**src/rtl/gru_pkg.sv**
```systemverilog
// Shared definitions for the GRU timestep sequencer: datapath word width,
// phase encoding (Z, R, H gates) and the sequencer state enumeration.
package gru_pkg;

    localparam int FIXED = 32;

    localparam logic [1:0] PH_Z = 2'd0;
    localparam logic [1:0] PH_R = 2'd1;
    localparam logic [1:0] PH_H = 2'd2;

    typedef enum logic [2:0] {
        IDLE,
        BIAS,
        MAC_IN,
        MAC_REC,
        ACT,
        WB,
        FIN
    } state_t;

endpackage

```
**src/rtl/gru_addr_gen.sv**
```systemverilog
// Bias and weight address generator for the GRU sequencer.
// Ports: phase, i (operand index), j (neuron index) in;
//        b_addr = phase*N + j, w_addr = i*3N + phase*N + j out.
// All arithmetic is unsigned and truncated to AW bits.
module gru_addr_gen
    import gru_pkg::*;
#(
    parameter int N  = 24,
    parameter int AW = 16
) (
    input  logic [1:0]    phase,
    input  logic [AW-1:0] i,
    input  logic [AW-1:0] j,
    output logic [AW-1:0] b_addr,
    output logic [AW-1:0] w_addr
);

    localparam logic [AW-1:0] STRIDE = AW'(3 * N);
    localparam logic [AW-1:0] NN     = AW'(N);

    logic [AW-1:0] ph_ext;
    logic [AW-1:0] gate_off;

    assign ph_ext   = {{(AW-2){1'b0}}, phase};
    assign gate_off = ph_ext * NN + j;
    assign b_addr   = gate_off;
    assign w_addr   = i * STRIDE + gate_off;

endmodule

```
**src/rtl/gru_seq_ctrl.sv**
```systemverilog
// GRU timestep sequencer: for each phase Z, R, H and each neuron j it loads
// the bias, accumulates M input and N recurrent products, requests an
// activation and writes the result back, then pulses done.
// Ports: clk, rst (sync, active-high), start, act_ack in; busy, done, phase,
//        b_addr, w_addr, in_idx, mac_clr, mac_en, mac_sel, mac_rmul,
//        act_req, wb_en, wb_idx out (all registered).
// Optional: GRU_SEQ_CTRL_PERF_EN adds cyc_cnt, a 32-bit busy-cycle counter.
module gru_seq_ctrl
    import gru_pkg::*;
#(
    parameter int FIXED = gru_pkg::FIXED,
    parameter int M     = 24,
    parameter int N     = 24,
    parameter int AW    = 16
) (
    input  logic          clk,
    input  logic          rst,
    input  logic          start,
    output logic          busy,
    output logic          done,
    output logic [1:0]    phase,
    output logic [AW-1:0] b_addr,
    output logic [AW-1:0] w_addr,
    output logic [AW-1:0] in_idx,
    output logic          mac_clr,
    output logic          mac_en,
    output logic          mac_sel,
    output logic          mac_rmul,
    output logic          act_req,
    input  logic          act_ack,
    output logic          wb_en,
    output logic [AW-1:0] wb_idx
`ifdef GRU_SEQ_CTRL_PERF_EN
    ,
    output logic [31:0]   cyc_cnt
`endif
);

    localparam longint unsigned MAXMN = (M > N) ? M : N;

    // Reject configurations whose addresses would wrap at AW bits.
    if (FIXED < 1 || longint'(3 * N) * MAXMN >= (64'd1 << AW)) begin : g_bad_params
        $error("gru_seq_ctrl: parameters violate 3N*max(M,N) < 2^AW");
    end

    localparam logic [AW-1:0] M_LAST = AW'(M - 1);
    localparam logic [AW-1:0] N_LAST = AW'(N - 1);

    state_t        state;
    state_t        state_n;
    logic [AW-1:0] i;
    logic [AW-1:0] i_n;
    logic [AW-1:0] j;
    logic [AW-1:0] j_n;
    logic [1:0]    ph;
    logic [1:0]    ph_n;
    logic [AW-1:0] b_addr_n;
    logic [AW-1:0] w_addr_n;

    // Next-state and next-counter values; the registered outputs below are
    // derived from these so every strobe lines up with its address.
    always_comb begin
        state_n = state;
        i_n     = i;
        j_n     = j;
        ph_n    = ph;
        unique case (state)
            IDLE: begin
                if (start) begin
                    state_n = BIAS;
                    i_n     = '0;
                    j_n     = '0;
                    ph_n    = PH_Z;
                end
            end
            BIAS: begin
                state_n = MAC_IN;
                i_n     = '0;
            end
            MAC_IN: begin
                if (i == M_LAST) begin
                    state_n = MAC_REC;
                    i_n     = '0;
                end else begin
                    i_n = i + AW'(1);
                end
            end
            MAC_REC: begin
                if (i == N_LAST) begin
                    state_n = ACT;
                    i_n     = '0;
                end else begin
                    i_n = i + AW'(1);
                end
            end
            ACT: begin
                if (act_ack) begin
                    state_n = WB;
                end
            end
            WB: begin
                if (j != N_LAST) begin
                    state_n = BIAS;
                    j_n     = j + AW'(1);
                end else if (ph != PH_H) begin
                    state_n = BIAS;
                    j_n     = '0;
                    ph_n    = ph + 2'd1;
                end else begin
                    state_n = FIN;
                    j_n     = '0;
                    ph_n    = PH_Z;
                end
            end
            FIN: begin
                state_n = IDLE;
            end
            default: begin
                state_n = IDLE;
            end
        endcase
    end

    gru_addr_gen #(
        .N  (N),
        .AW (AW)
    ) u_addr_gen (
        .phase  (ph_n),
        .i      (i_n),
        .j      (j_n),
        .b_addr (b_addr_n),
        .w_addr (w_addr_n)
    );

    always_ff @(posedge clk) begin
        if (rst) begin
            state    <= IDLE;
            i        <= '0;
            j        <= '0;
            ph       <= PH_Z;
            busy     <= 1'b0;
            done     <= 1'b0;
            phase    <= 2'd0;
            b_addr   <= '0;
            w_addr   <= '0;
            in_idx   <= '0;
            mac_clr  <= 1'b0;
            mac_en   <= 1'b0;
            mac_sel  <= 1'b0;
            mac_rmul <= 1'b0;
            act_req  <= 1'b0;
            wb_en    <= 1'b0;
            wb_idx   <= '0;
        end else begin
            state    <= state_n;
            i        <= i_n;
            j        <= j_n;
            ph       <= ph_n;
            busy     <= (state_n != IDLE);
            done     <= (state_n == FIN);
            phase    <= ph_n;
            b_addr   <= (state_n == BIAS) ? b_addr_n : '0;
            mac_clr  <= (state_n == BIAS);
            act_req  <= (state_n == ACT);
            wb_en    <= (state_n == WB);
            wb_idx   <= (state_n == WB) ? j_n : '0;
            if (state_n == MAC_IN || state_n == MAC_REC) begin
                w_addr <= w_addr_n;
                in_idx <= i_n;
                mac_en <= 1'b1;
            end else begin
                w_addr <= '0;
                in_idx <= '0;
                mac_en <= 1'b0;
            end
            mac_sel  <= (state_n == MAC_REC);
            // Only the candidate (H) gate scales the recurrent term by r.
            mac_rmul <= (state_n == MAC_REC) && (ph_n == PH_H);
        end
    end

`ifdef GRU_SEQ_CTRL_PERF_EN
    always_ff @(posedge clk) begin
        if (rst) begin
            cyc_cnt <= '0;
        end else if (state == IDLE && start) begin
            cyc_cnt <= '0;
        end else if (busy) begin
            cyc_cnt <= cyc_cnt + 32'd1;
        end
    end
`endif

endmodule

```
**config.mk**
```make
export PLATFORM = asap7
export DESIGN_NAME = gru_seq_ctrl
export DESIGN_NICKNAME = d
export VERILOG_FILES = /design/src/rtl/gru_pkg.sv /design/src/rtl/gru_addr_gen.sv /design/src/rtl/gru_seq_ctrl.sv
export SDC_FILE = /design/constraint.sdc
export NUM_CORES = 1
export LEC_CHECK = 0
export BUFFER_PORTS_ARGS = -buffer_cell BUFx2_ASAP7_75t_R
export CAP_MARGIN = 15
export CORE_MARGIN = 1
export CORE_UTILIZATION = 60
export CORNER = BC
export CTS_BUF_LIST = BUFx2_ASAP7_75t_R BUFx4_ASAP7_75t_R BUFx8_ASAP7_75t_R
export CTS_CLUSTER_DIAMETER = 5
export DETAILED_ROUTE_END_ITERATION = 8
export PLACE_DENSITY_LB_ADDON = 0.15
export SLEW_MARGIN = 0
export SYNTH_ARGS = -nofsm -noshare
export SYNTH_HDL_FRONTEND = slang
export SYNTH_SLANG_ARGS = --single-unit
```
**constraint.sdc**
```tcl
# times in ps, capacitances in fF
create_clock -name clk -period 1341 [get_ports clk]
set_input_delay 201.15 -clock clk [delete_from_list [all_inputs] [get_ports clk]]
set_output_delay 201.15 -clock clk [all_outputs]
set_load 1 [all_outputs]
```
# Word level (Yosys, flattened, before mapping)

Index checks and enable logic that the tools add are counted.
W data, S select, Z words.

Word-level logic and storage cells: 67
Input port bits: 4
Output and inout port bits: 74
Register bits: 109

Multiplexer cells: 18
Add/sub/neg operators: 5
Multipliers: 2
Bitwise operators: 3
Reduce and logical (&&, ||, !) cells: 8
Equal/unequal tests: 15

Operator list:

| kind                    | number |
|---|---|
| $mux W16                | 4 |
| $pmux W16 S3            | 1 |
| $add A16 B1 Y16 const B | 2 |
| $add A16 B16 Y16        | 2 |
| $pmux W16 S2            | 1 |
| $mux W3                 | 6 |
| $pmux W3 S6             | 1 |
| $eq A16 B5 Y1 const B   | 1 |
| $mul A16 B4 Y13 const B | 1 |
| $ne A16 B5 Y1 const B   | 1 |
| $eq A3 B3 Y1 const B    | 5 |
| $eq A3 B2 Y1 const B    | 4 |
| $reduce_or A2 Y1        | 4 |
| $eq A3 B1 Y1 const B    | 2 |
| $mux W2                 | 3 |
| $mul A2 B2 Y4 const B   | 1 |
| $pmux W2 S2             | 1 |
| $logic_not A3 Y1        | 1 |
| $not A1 Y1              | 3 |
| $reduce_bool A3 Y1      | 1 |
| $add A2 B1 Y2 const B   | 1 |
| $eq A2 B2 Y1 const B    | 1 |
| $ne A2 B2 Y1 const B    | 1 |
| $logic_and A1 B1 Y1     | 1 |
| other kinds (2)         | 2 |

# Depth between registers and ports, before layout

Gate-level depths: netlist of the first run.

Depth in word-level cells: 8
Gate-level depth with buffers: 22
Mapped depth without buffers: 21

# Hierarchy

Synthesis of the first run repeated with hierarchy kept, for this count alone.

Cells, all modules: 728
Area total of the unflattened synthesis: 88.588 sq um

Modules (own cells, without submodules):

| module       | cells each | area an instance (sq um) | sequential area each (sq um) | times used |
|---|---|---|---|---|
| gru_seq_ctrl | 530        | 65.931                   | 31.784                       | 1 |
| gru_addr_gen | 198        | 22.657                   | 0.000                        | 1 |

# Least setup slack after synthesis of the first run

OpenSTA, ideal clock, no wires.

Kind: input port to flip-flop
Start point: input port start
End point: register w_addr[13]
Setup time: 11.7 ps
Path slack: 727.8 ps
Stages: 21
Path buffers: 2
Data arrival time: 601.6 ps
Data required time: 1329.3 ps
Cell sequence: AND4x1 > AO21x1 > BUFx2 > OA211x2 > BUFx2 > INVx1 > FAx1 > INVx1 > FAx1 > INVx1 > FAx1 > INVx1 > FAx1 > INVx1 > OA31x2 > OA31x2 > OAI21x1 > AO22x1 > OR3x1 > XOR2x2 > NOR2x1

Elaborated cells on any way between the ends: 17
Those cells by class: 2 x add/sub; 2 x mul; 2 x eq/ne; 8 x mux; 1 x bitwise; 2 x reduce/logical

RTL lines:

| item                  | RTL line            | RTL |
|---|---|---|
| start, declared       | gru_seq_ctrl.sv:18  | `input logic start,` |
| $mux W16              | gru_seq_ctrl.sv:69  | `if (start) begin` |
| $pmux W16 S2          | gru_seq_ctrl.sv:67  | `unique case (state)` |
| named net j_n[4]      | gru_seq_ctrl.sv:54  | `logic [AW-1:0] j_n;` |
| $add A16 B16 Y16      | gru_addr_gen.sv:25  | `assign gate_off = ph_ext * NN + j;` |
| named net b_addr_n[4] | gru_seq_ctrl.sv:57  | `logic [AW-1:0] b_addr_n;` |
| $add A16 B16 Y16      | gru_addr_gen.sv:27  | `assign w_addr = i * STRIDE + gate_off;` |
| end signal, assigned  | gru_seq_ctrl.sv:168 | `w_addr <= w_addr_n;` |
| end, declared         | gru_seq_ctrl.sv:23  | `output logic [AW-1:0] w_addr,` |

The timed path passes the listed nets, and every way through them passes these cells.
A chain may end at the register's enable or synchronous reset.

# Worst setup path in the final report of the first run

Start point: input port start
End point: register w_addr[13]

Elaborated cells on any way between the ends: 17
Those cells by class: 2 x add/sub; 2 x mul; 2 x eq/ne; 8 x mux; 1 x bitwise; 2 x reduce/logical

RTL lines:

| item                  | RTL line |
|---|---|
| $mux W2               | gru_seq_ctrl.sv:69 |
| $pmux W2 S2           | gru_seq_ctrl.sv:67 |
| $mul A2 B2 Y4         | gru_addr_gen.sv:25 |
| $add A16 B16 Y16 *    | gru_addr_gen.sv:25 |
| named net b_addr_n[4] | gru_seq_ctrl.sv:57 |
| $add A16 B16 Y16 *    | gru_addr_gen.sv:27 |

The timed path passes the listed nets; every way through them passes the cells marked *.

==> results.py, run 1 <==
metrics = {
    "cts": {
        "cts_tree": "done",
        "ctsHoldBuffers": 0,
        "cts.reportedPaths.clkPinSlew_ps": 23,
        "cts_root_buffer": "BUFx4",
        "cts.sinks": 109,
        "cts_buffer_depth": 2,
        "clk_latency_ps": 52,
        "cts_setup_buffers": 0,
        "cts-buffers-inserted": 9,
        "cts_max_level": 3,
        "cts_resized": 0,
    },
    "logic_synthesis": {
        "netlist_instances": 723,
        "synthDistinctLibCells": 43,
        "syn_area_um2": 91.91,
        "synth_nets": 734,
        "ys_seq_area_share_pct": 34.58,
        "synth_flop_cell": "DFFHQNx1",
        "synthArstFlopShare_pct": 0,
        "avgSynthCellArea_um2": 0.1271,
        "ys_warn_count": 1,
        "ys_ff_latch": 109,
    },
    "power": {
        "p_per_area_nw_per_um2": 2073,
        "power_uw": 207.8,
        "leakage_nw": 65.62,
        "vdd_drop_max_v": 0.0005993,
    },
    "placement": {
        "hpwl_um": 1274,
        "dp_slack_ps": 693.5,
        "routabilityCongestion": 0.5614,
        "io_buffer_count": 77,
        "dp.cells": 864,
    },
    "detailed_routing": {
        "wl_per_cell_um": 1.841,
        "drt-m2-wl_um": 648,
        "first_pass_iters": 4,
        "ant_nets": 0,
        "vias": 6139,
        "drc_errors": 0,
        "dr_wl_m3_um": 773,
        "finalWirelength_um": 1620,
        "avgViaCountPerCell": 6.976,
        "drt_iter0_markers": 105,
        "wl_m4_um": 168,
    },
    "global_route": {
        "grt_use_total_pct": 9.686,
        "grt_max_degree": 23,
        "overflow": 0,
        "grt_pass1_vias": 5588,
        "grt_pass1_wl_um": 2640,
    },
    "die": {
        "start_util_pct": 61.44,
        "rows": 45,
        "die_area_um2": 206.7,
        "ios": 78,
        "core_um2": 149.6,
        "die-width_um": 14.38,
        "die_h_um": 14.38,
    },
    "min_path": {
        "hold_path.class": "flip-flop to flip-flop",
    },
    "sta": {
        "hold_viol": 0,
        "grt_setup_unrepaired": "false",
        "fin_worst_skew_ps": 4.134,
        "final-max-slew-violation-count": 0,
        "relSlewSlack_pct": 57.39,
        "max_freq_mhz": 1679,
        "tns_ps": 0,
        "worstMarginPinSlew_ps": 136.4,
        "setup_slack_ps": 745.3,
        "fin_crit_sh_pct": 44.42,
        "setup_violations": 0,
        "finalCriticalPeriod_ps": 595.7,
    },
    "cells_and_area": {
        "mostFrequentLayoutCell": "INVx1",
        "nNetsFinal": 796,
        "finalNonFillerCells": 880,
        "final_core_utilization_pct": 67.01,
        "area_delta_synth_final_pct": 9.058,
        "antenna_cells": 0,
        "final_cell_mix": "119 x INVx1, 109 x DFFHQNx1, 77 x BUFx2, 75 x AND2x2, 61 x NOR2x1",
        "drive_above_1_share_pct": 36.58,
    },
    "worst_setup_path": {
        "cp-start-kind": "input port",
        "rrSetupSlack_ps": 762,
        "critPathKind": "input port to flip-flop",
        "crit_path_end_kind": "flip-flop",
        "crit_fanout": 8,
        "required_ps": 1379,
        "worstPathArrival_ps": 633,
    },
    "status": {
        "status": "finished clean",
    },
    "flow_run": {
        "max_cap_viol_count": 0,
    },
}
==> cell usage after synthesis (3+ instances only) <==
library cell	number	area (µm²)
AND2x2	75	6.561
AND3x1	24	2.100
AND4x1	8	0.8165
AO211x2	4	0.9331
AO21x1	33	2.887
AO221x1	5	0.7290
AO222x2	3	0.5249
AO32x1	7	0.8165
AOI211x1	7	1.225
AOI21x1	9	1.050
AOI221x1	5	1.021
AOI22x1	3	0.4374
BUFx2	22	1.604
DFFHQNx1	109	31.78
FAx1	7	1.429
INVx1	119	5.205
MAJx2	6	0.7873
NAND2x1	26	2.274
NAND3x1	5	0.8019
NOR2x1	61	5.336
NOR3x1	5	0.8019
OA211x2	9	1.050
OA21x2	26	2.654
OA31x2	4	0.8748
OAI21x1	26	3.033
OR2x2	14	1.225
OR3x1	25	2.187
OR4x1	6	0.6124
OR5x1	3	0.3499
XNOR2x1	3	0.5249
XNOR2x2	33	5.293
XOR2x2	14	2.245
==> worst paths after layout <==
kind	cells past startpoint	start	endpoint
max	21	start	w_addr[13]
min reg2reg	3	i[15]	in_idx[15]
min	3	i[15]	in_idx[15]
max reg2reg	21	state[2]	w_addr[13]
==> state kept, by name, summed over array words and instances (netlist names) <==
register	cells
b_addr	16
mac_clr	1
wb_idx	16
in_idx	16
mac_en	1
done	1
ph	2
wb_en	1
busy	1
state	3
i	16
mac_rmul	1
act_req	1
w_addr	16
j	16
mac_sel	1
==> final cells by class <==
type	count	area [µm²]
clock buffers	10	1.094
clock inverters	6	1.064
fillers	793	49.35
inverters	119	5.205
multi-input cells	469	52.85
flip-flops and latches	109	31.78
well taps	90	2.624
repair buffers	77	5.613
==> stage by stage <==
step                instance area [µm²]  hold slack (ps)
finish                            100.2            51.26
global route                      100.2            54.10
detailed placement                98.08            52.27
floorplan                         91.91            49.73
global placement                  98.08            51.25
CTS                               100.2            50.31
==> report_power, final <==
group          total (mW)  switching (mW)  internal, mW
sequential          0.124         0.00103         0.123
clock              0.0691          0.0454        0.0237
combinational      0.0149         0.00981       0.00506
total               0.208          0.0562         0.152
==> worst max-delay path, stage by stage <==
cell and delay [ps]:
BUFx2 15, AND4x1 31, AO21x1 33, AO32x1 26
OR3x1 18, INVx1 11, FAx1 45, INVx1 17
FAx1 17, INVx1 14, FAx1 18, INVx1 20
FAx1 25, INVx1 10, OA31x2 22, OA31x2 21
OAI21x1 11, AO22x1 25, OR3x1 23, XOR2x2 20
NOR2x1 7
==> per-layer routing <==
metal  share of wire [%]  GRT usage, %
M2                    40         22.84
M3                    48         18.95
M4                    10         3.202
M5                   1.8         2.250
M6                     0             0
M7                     0             0
==> cells by family (layout without fill, tap and decap cells) <==
logic type                 count (synthesis)  count (layout)  share of synthesized area [%]
DFF                                      109             109                          34.58
adders and majority gates                 13              13                          2.411
AOI/OAI and AO/OA                        152             152                          20.78
xor gates and xnor gates                  50              50                          8.772
buffers and inverters                    145             212                          7.916
and+or+nand+nor                          254             254                          25.54
Power figures use the tool's default switching activity.
==> inputs of run 2 (changes only) <==
ABC_AREA = 1   (was not set)
clock period = 550 ps   (was 1341 ps; I/O delays follow)
==> run 2 against run 1 <==
Effect of this change: flip-flop and latch count is the same; critical path depth increased by 1; first-iteration DRC count down 24%; clock skew is 0.61 ps higher; utilization decreased by 0.093 points; sequential power up 150%; sequential share of layout area shrank 2.8 points.
==> results.py, run 2 <==
metrics = {
    "status": {
        "status": "finished clean",
    },
    "sta": {
        "worstMarginPinSlew_ps": 132.8,
        "finalCriticalPeriod_ps": 495.2,
        "hold_viol": 0,
        "grt_setup_unrepaired": "false",
        "fin_worst_skew_ps": 4.745,
        "relSlewSlack_pct": 58.49,
        "setup_violations": 0,
        "tns_ps": 0,
        "max_freq_mhz": 2019,
        "fin_crit_sh_pct": 90.04,
        "final-max-slew-violation-count": 0,
        "setup_slack_ps": 54.76,
        "hold_ws_ps": 58.92,
    },
    "cells_and_area": {
        "mostFrequentLayoutCell": "INVx1",
        "nNetsFinal": 951,
        "area_delta_synth_final_pct": 7.983,
        "stdcell_area_um2": 110.1,
        "finalNonFillerCells": 1039,
        "final_cell_mix": "169 x INVx1, 109 x DFFHQNx1, 106 x NOR2x1, 81 x NAND2x1, 78 x BUFx2",
        "final_core_utilization_pct": 66.91,
        "drive_above_1_share_pct": 26.14,
        "antenna_cells": 0,
    },
    "cts": {
        "cts_root_buffer": "BUFx4",
        "cts_max_level": 3,
        "cts_tree": "done",
        "cts-buffers-inserted": 9,
        "cts_setup_buffers": 0,
        "cts.sinks": 109,
        "ctsHoldBuffers": 0,
        "cts_resized": 0,
        "cts.reportedPaths.clkPinSlew_ps": 23,
        "clk_latency_ps": 51,
        "cts_buffer_depth": 2,
    },
    "die": {
        "ios": 78,
        "die-width_um": 15.03,
        "die_h_um": 15.03,
        "die_area_um2": 226.0,
        "core_um2": 164.5,
        "rows": 47,
        "start_util_pct": 61.97,
    },
    "logic_synthesis": {
        "synth_area_leaders": "DFFHQNx1 31%, NOR2x1 9.1%, INVx1 7.3%",
        "synth.most_common_cell": "INVx1",
        "synth_nets": 880,
        "ys_ff_latch": 109,
        "avgSynthCellArea_um2": 0.1173,
        "synth_xor_area_share_pct": 5.222,
        "yosysTopAreaCellShare_pct": 31.19,
        "netlist_instances": 869,
        "synthDistinctLibCells": 42,
        "yosys.area_share.simple_pct": 34.22,
        "netlist_top_cells_count": "169 x INVx1, 109 x DFFHQNx1, 106 x NOR2x1, 81 x NAND2x1",
        "synth_compound_gate_area_share_pct": 17.81,
        "ys_warn_count": 1,
        "synthArstFlopShare_pct": 0,
        "synth_fa_ha_area_share_pct": 1.531,
        "synth_area_leader_cell": "DFFHQNx1",
        "syn_area_um2": 101.9,
        "synth_flop_cell": "DFFHQNx1",
        "synth_comb_area_leader": "simple AND/OR/NAND/NOR gates",
        "ys_seq_area_share_pct": 31.19,
    },
    "detailed_routing": {
        "drc_errors": 0,
        "drt_iter0_markers": 80,
        "first_pass_iters": 3,
        "finalWirelength_um": 1805,
        "wl_per_cell_um": 1.737,
        "avgViaCountPerCell": 6.463,
        "ant_nets": 0,
        "vias": 6715,
    },
    "worst_setup_path": {
        "critPathKind": "flip-flop to flip-flop",
        "required_ps": 593,
        "path_cells": "INVx4 -> AND3x2 -> OAI21x1 -> AOI21x1 -> NOR2x2 -> XOR2x2 -> FAx1 -> INVx1 -> FAx1 -> INVx1 -> FAx1 -> INVx1 -> FAx1 -> INVx1 -> OAI21x1 -> AOI21x1 -> OAI21x1 -> AOI21x1 -> AOI21x1 -> OAI21x1 -> AND2x2 -> NOR2x2",
        "crit_fanout": 8,
        "worstPathArrival_ps": 538,
        "crit_path_end_kind": "flip-flop",
        "max_stage_delay_ps": 50,
        "rrSetupSlack_ps": 55,
        "critical_path.top_delay_family": "compound AO/OA/AOI/OAI gates",
        "path_buf_inv": 5,
        "cp-start-kind": "flip-flop",
        "slowest_stage": "DFFHQNx1",
    },
    "placement": {
        "routabilityCongestion": 0.5664,
        "io_buffer_count": 77,
        "dp.cells": 1023,
        "placedInstanceArea_um2": 108.5,
        "hpwl_um": 1478,
        "dp_slack_ps": 46.58,
    },
    "power": {
        "vdd_drop_max_v": 0.002122,
        "power_uw": 520.4,
        "p_per_area_nw_per_um2": 4729,
        "leakage_nw": 72.67,
    },
    "global_route": {
        "overflow": 0,
        "grt_pass1_vias": 6340,
        "grt_pass1_wl_um": 2996,
        "grt_use_total_pct": 10.09,
        "grt_max_degree": 23,
    },
    "flow_run": {
        "max_cap_viol_count": 0,
    },
    "min_path": {
        "hold_path.class": "flip-flop to flip-flop",
    },
}
[run 2: kinds of logic after synthesis]
group / after synthesis
fa+ha+maj: 8
simple gates: 358
buf+inv: 200
xor+xnor: 33
compound gates: 161
flops: 109
[run 2: layer usage]
| metal | up-vias | track usage, % | wire length, µm |
|---|---|---|---|
| M1 | 2802 | - | - |
| M2 | 3586 | 23.24 | 717 |
| M3 | 290 | 20.42 | 879 |
| M4 | 37 | 2.801 | 169 |
| M5 | 0 | 2.497 | 38 |
| M6 | 0 | 0 | 0 |
| M7 | - | 0 | 0 |
[run 2: path summary, 6_finish.rpt]
check / cells after the start / to / startpoint
min: 3 / i[10] / i[10]
max reg2reg: 22 / w_addr[15] / state[2]
max: 22 / w_addr[15] / state[2]
min reg2reg: 3 / i[10] / i[10]
[run 2: power by group]
| part | switching [mW] | total [mW] | internal (mW) |
|---|---|---|---|
| sequential | 0.00308 | 0.306 | 0.302 |
| combinational | 0.0415 | 0.0575 | 0.0160 |
| clock | 0.102 | 0.157 | 0.0558 |
| total | 0.146 | 0.520 | 0.374 |
[run 2: worst reg2reg max path, stage delays in order, from the launching register on]
cell	delay (ps)
DFFHQNx1	50
INVx4	14
AND3x2	43
OAI21x1	34
AOI21x1	20
NOR2x2	19
XOR2x2	33
FAx1	49
INVx1	16
FAx1	22
INVx1	12
FAx1	17
INVx1	18
FAx1	29
INVx1	13
OAI21x1	8
AOI21x1	10
OAI21x1	13
AOI21x1	12
AOI21x1	17
OAI21x1	12
AND2x2	19
NOR2x2	7
[run 2: cell type report]
type | instances | area (µm²)
Multi-Input combinational cell | 560 | 59.91
Fill cell | 902 | 54.41
Sequential cell | 109 | 31.78
Inverter | 180 | 8.150
Timing Repair Buffer | 80 | 5.876
Tap cell | 94 | 2.741
Clock buffer | 11 | 1.166
Clock inverter | 5 | 0.4228
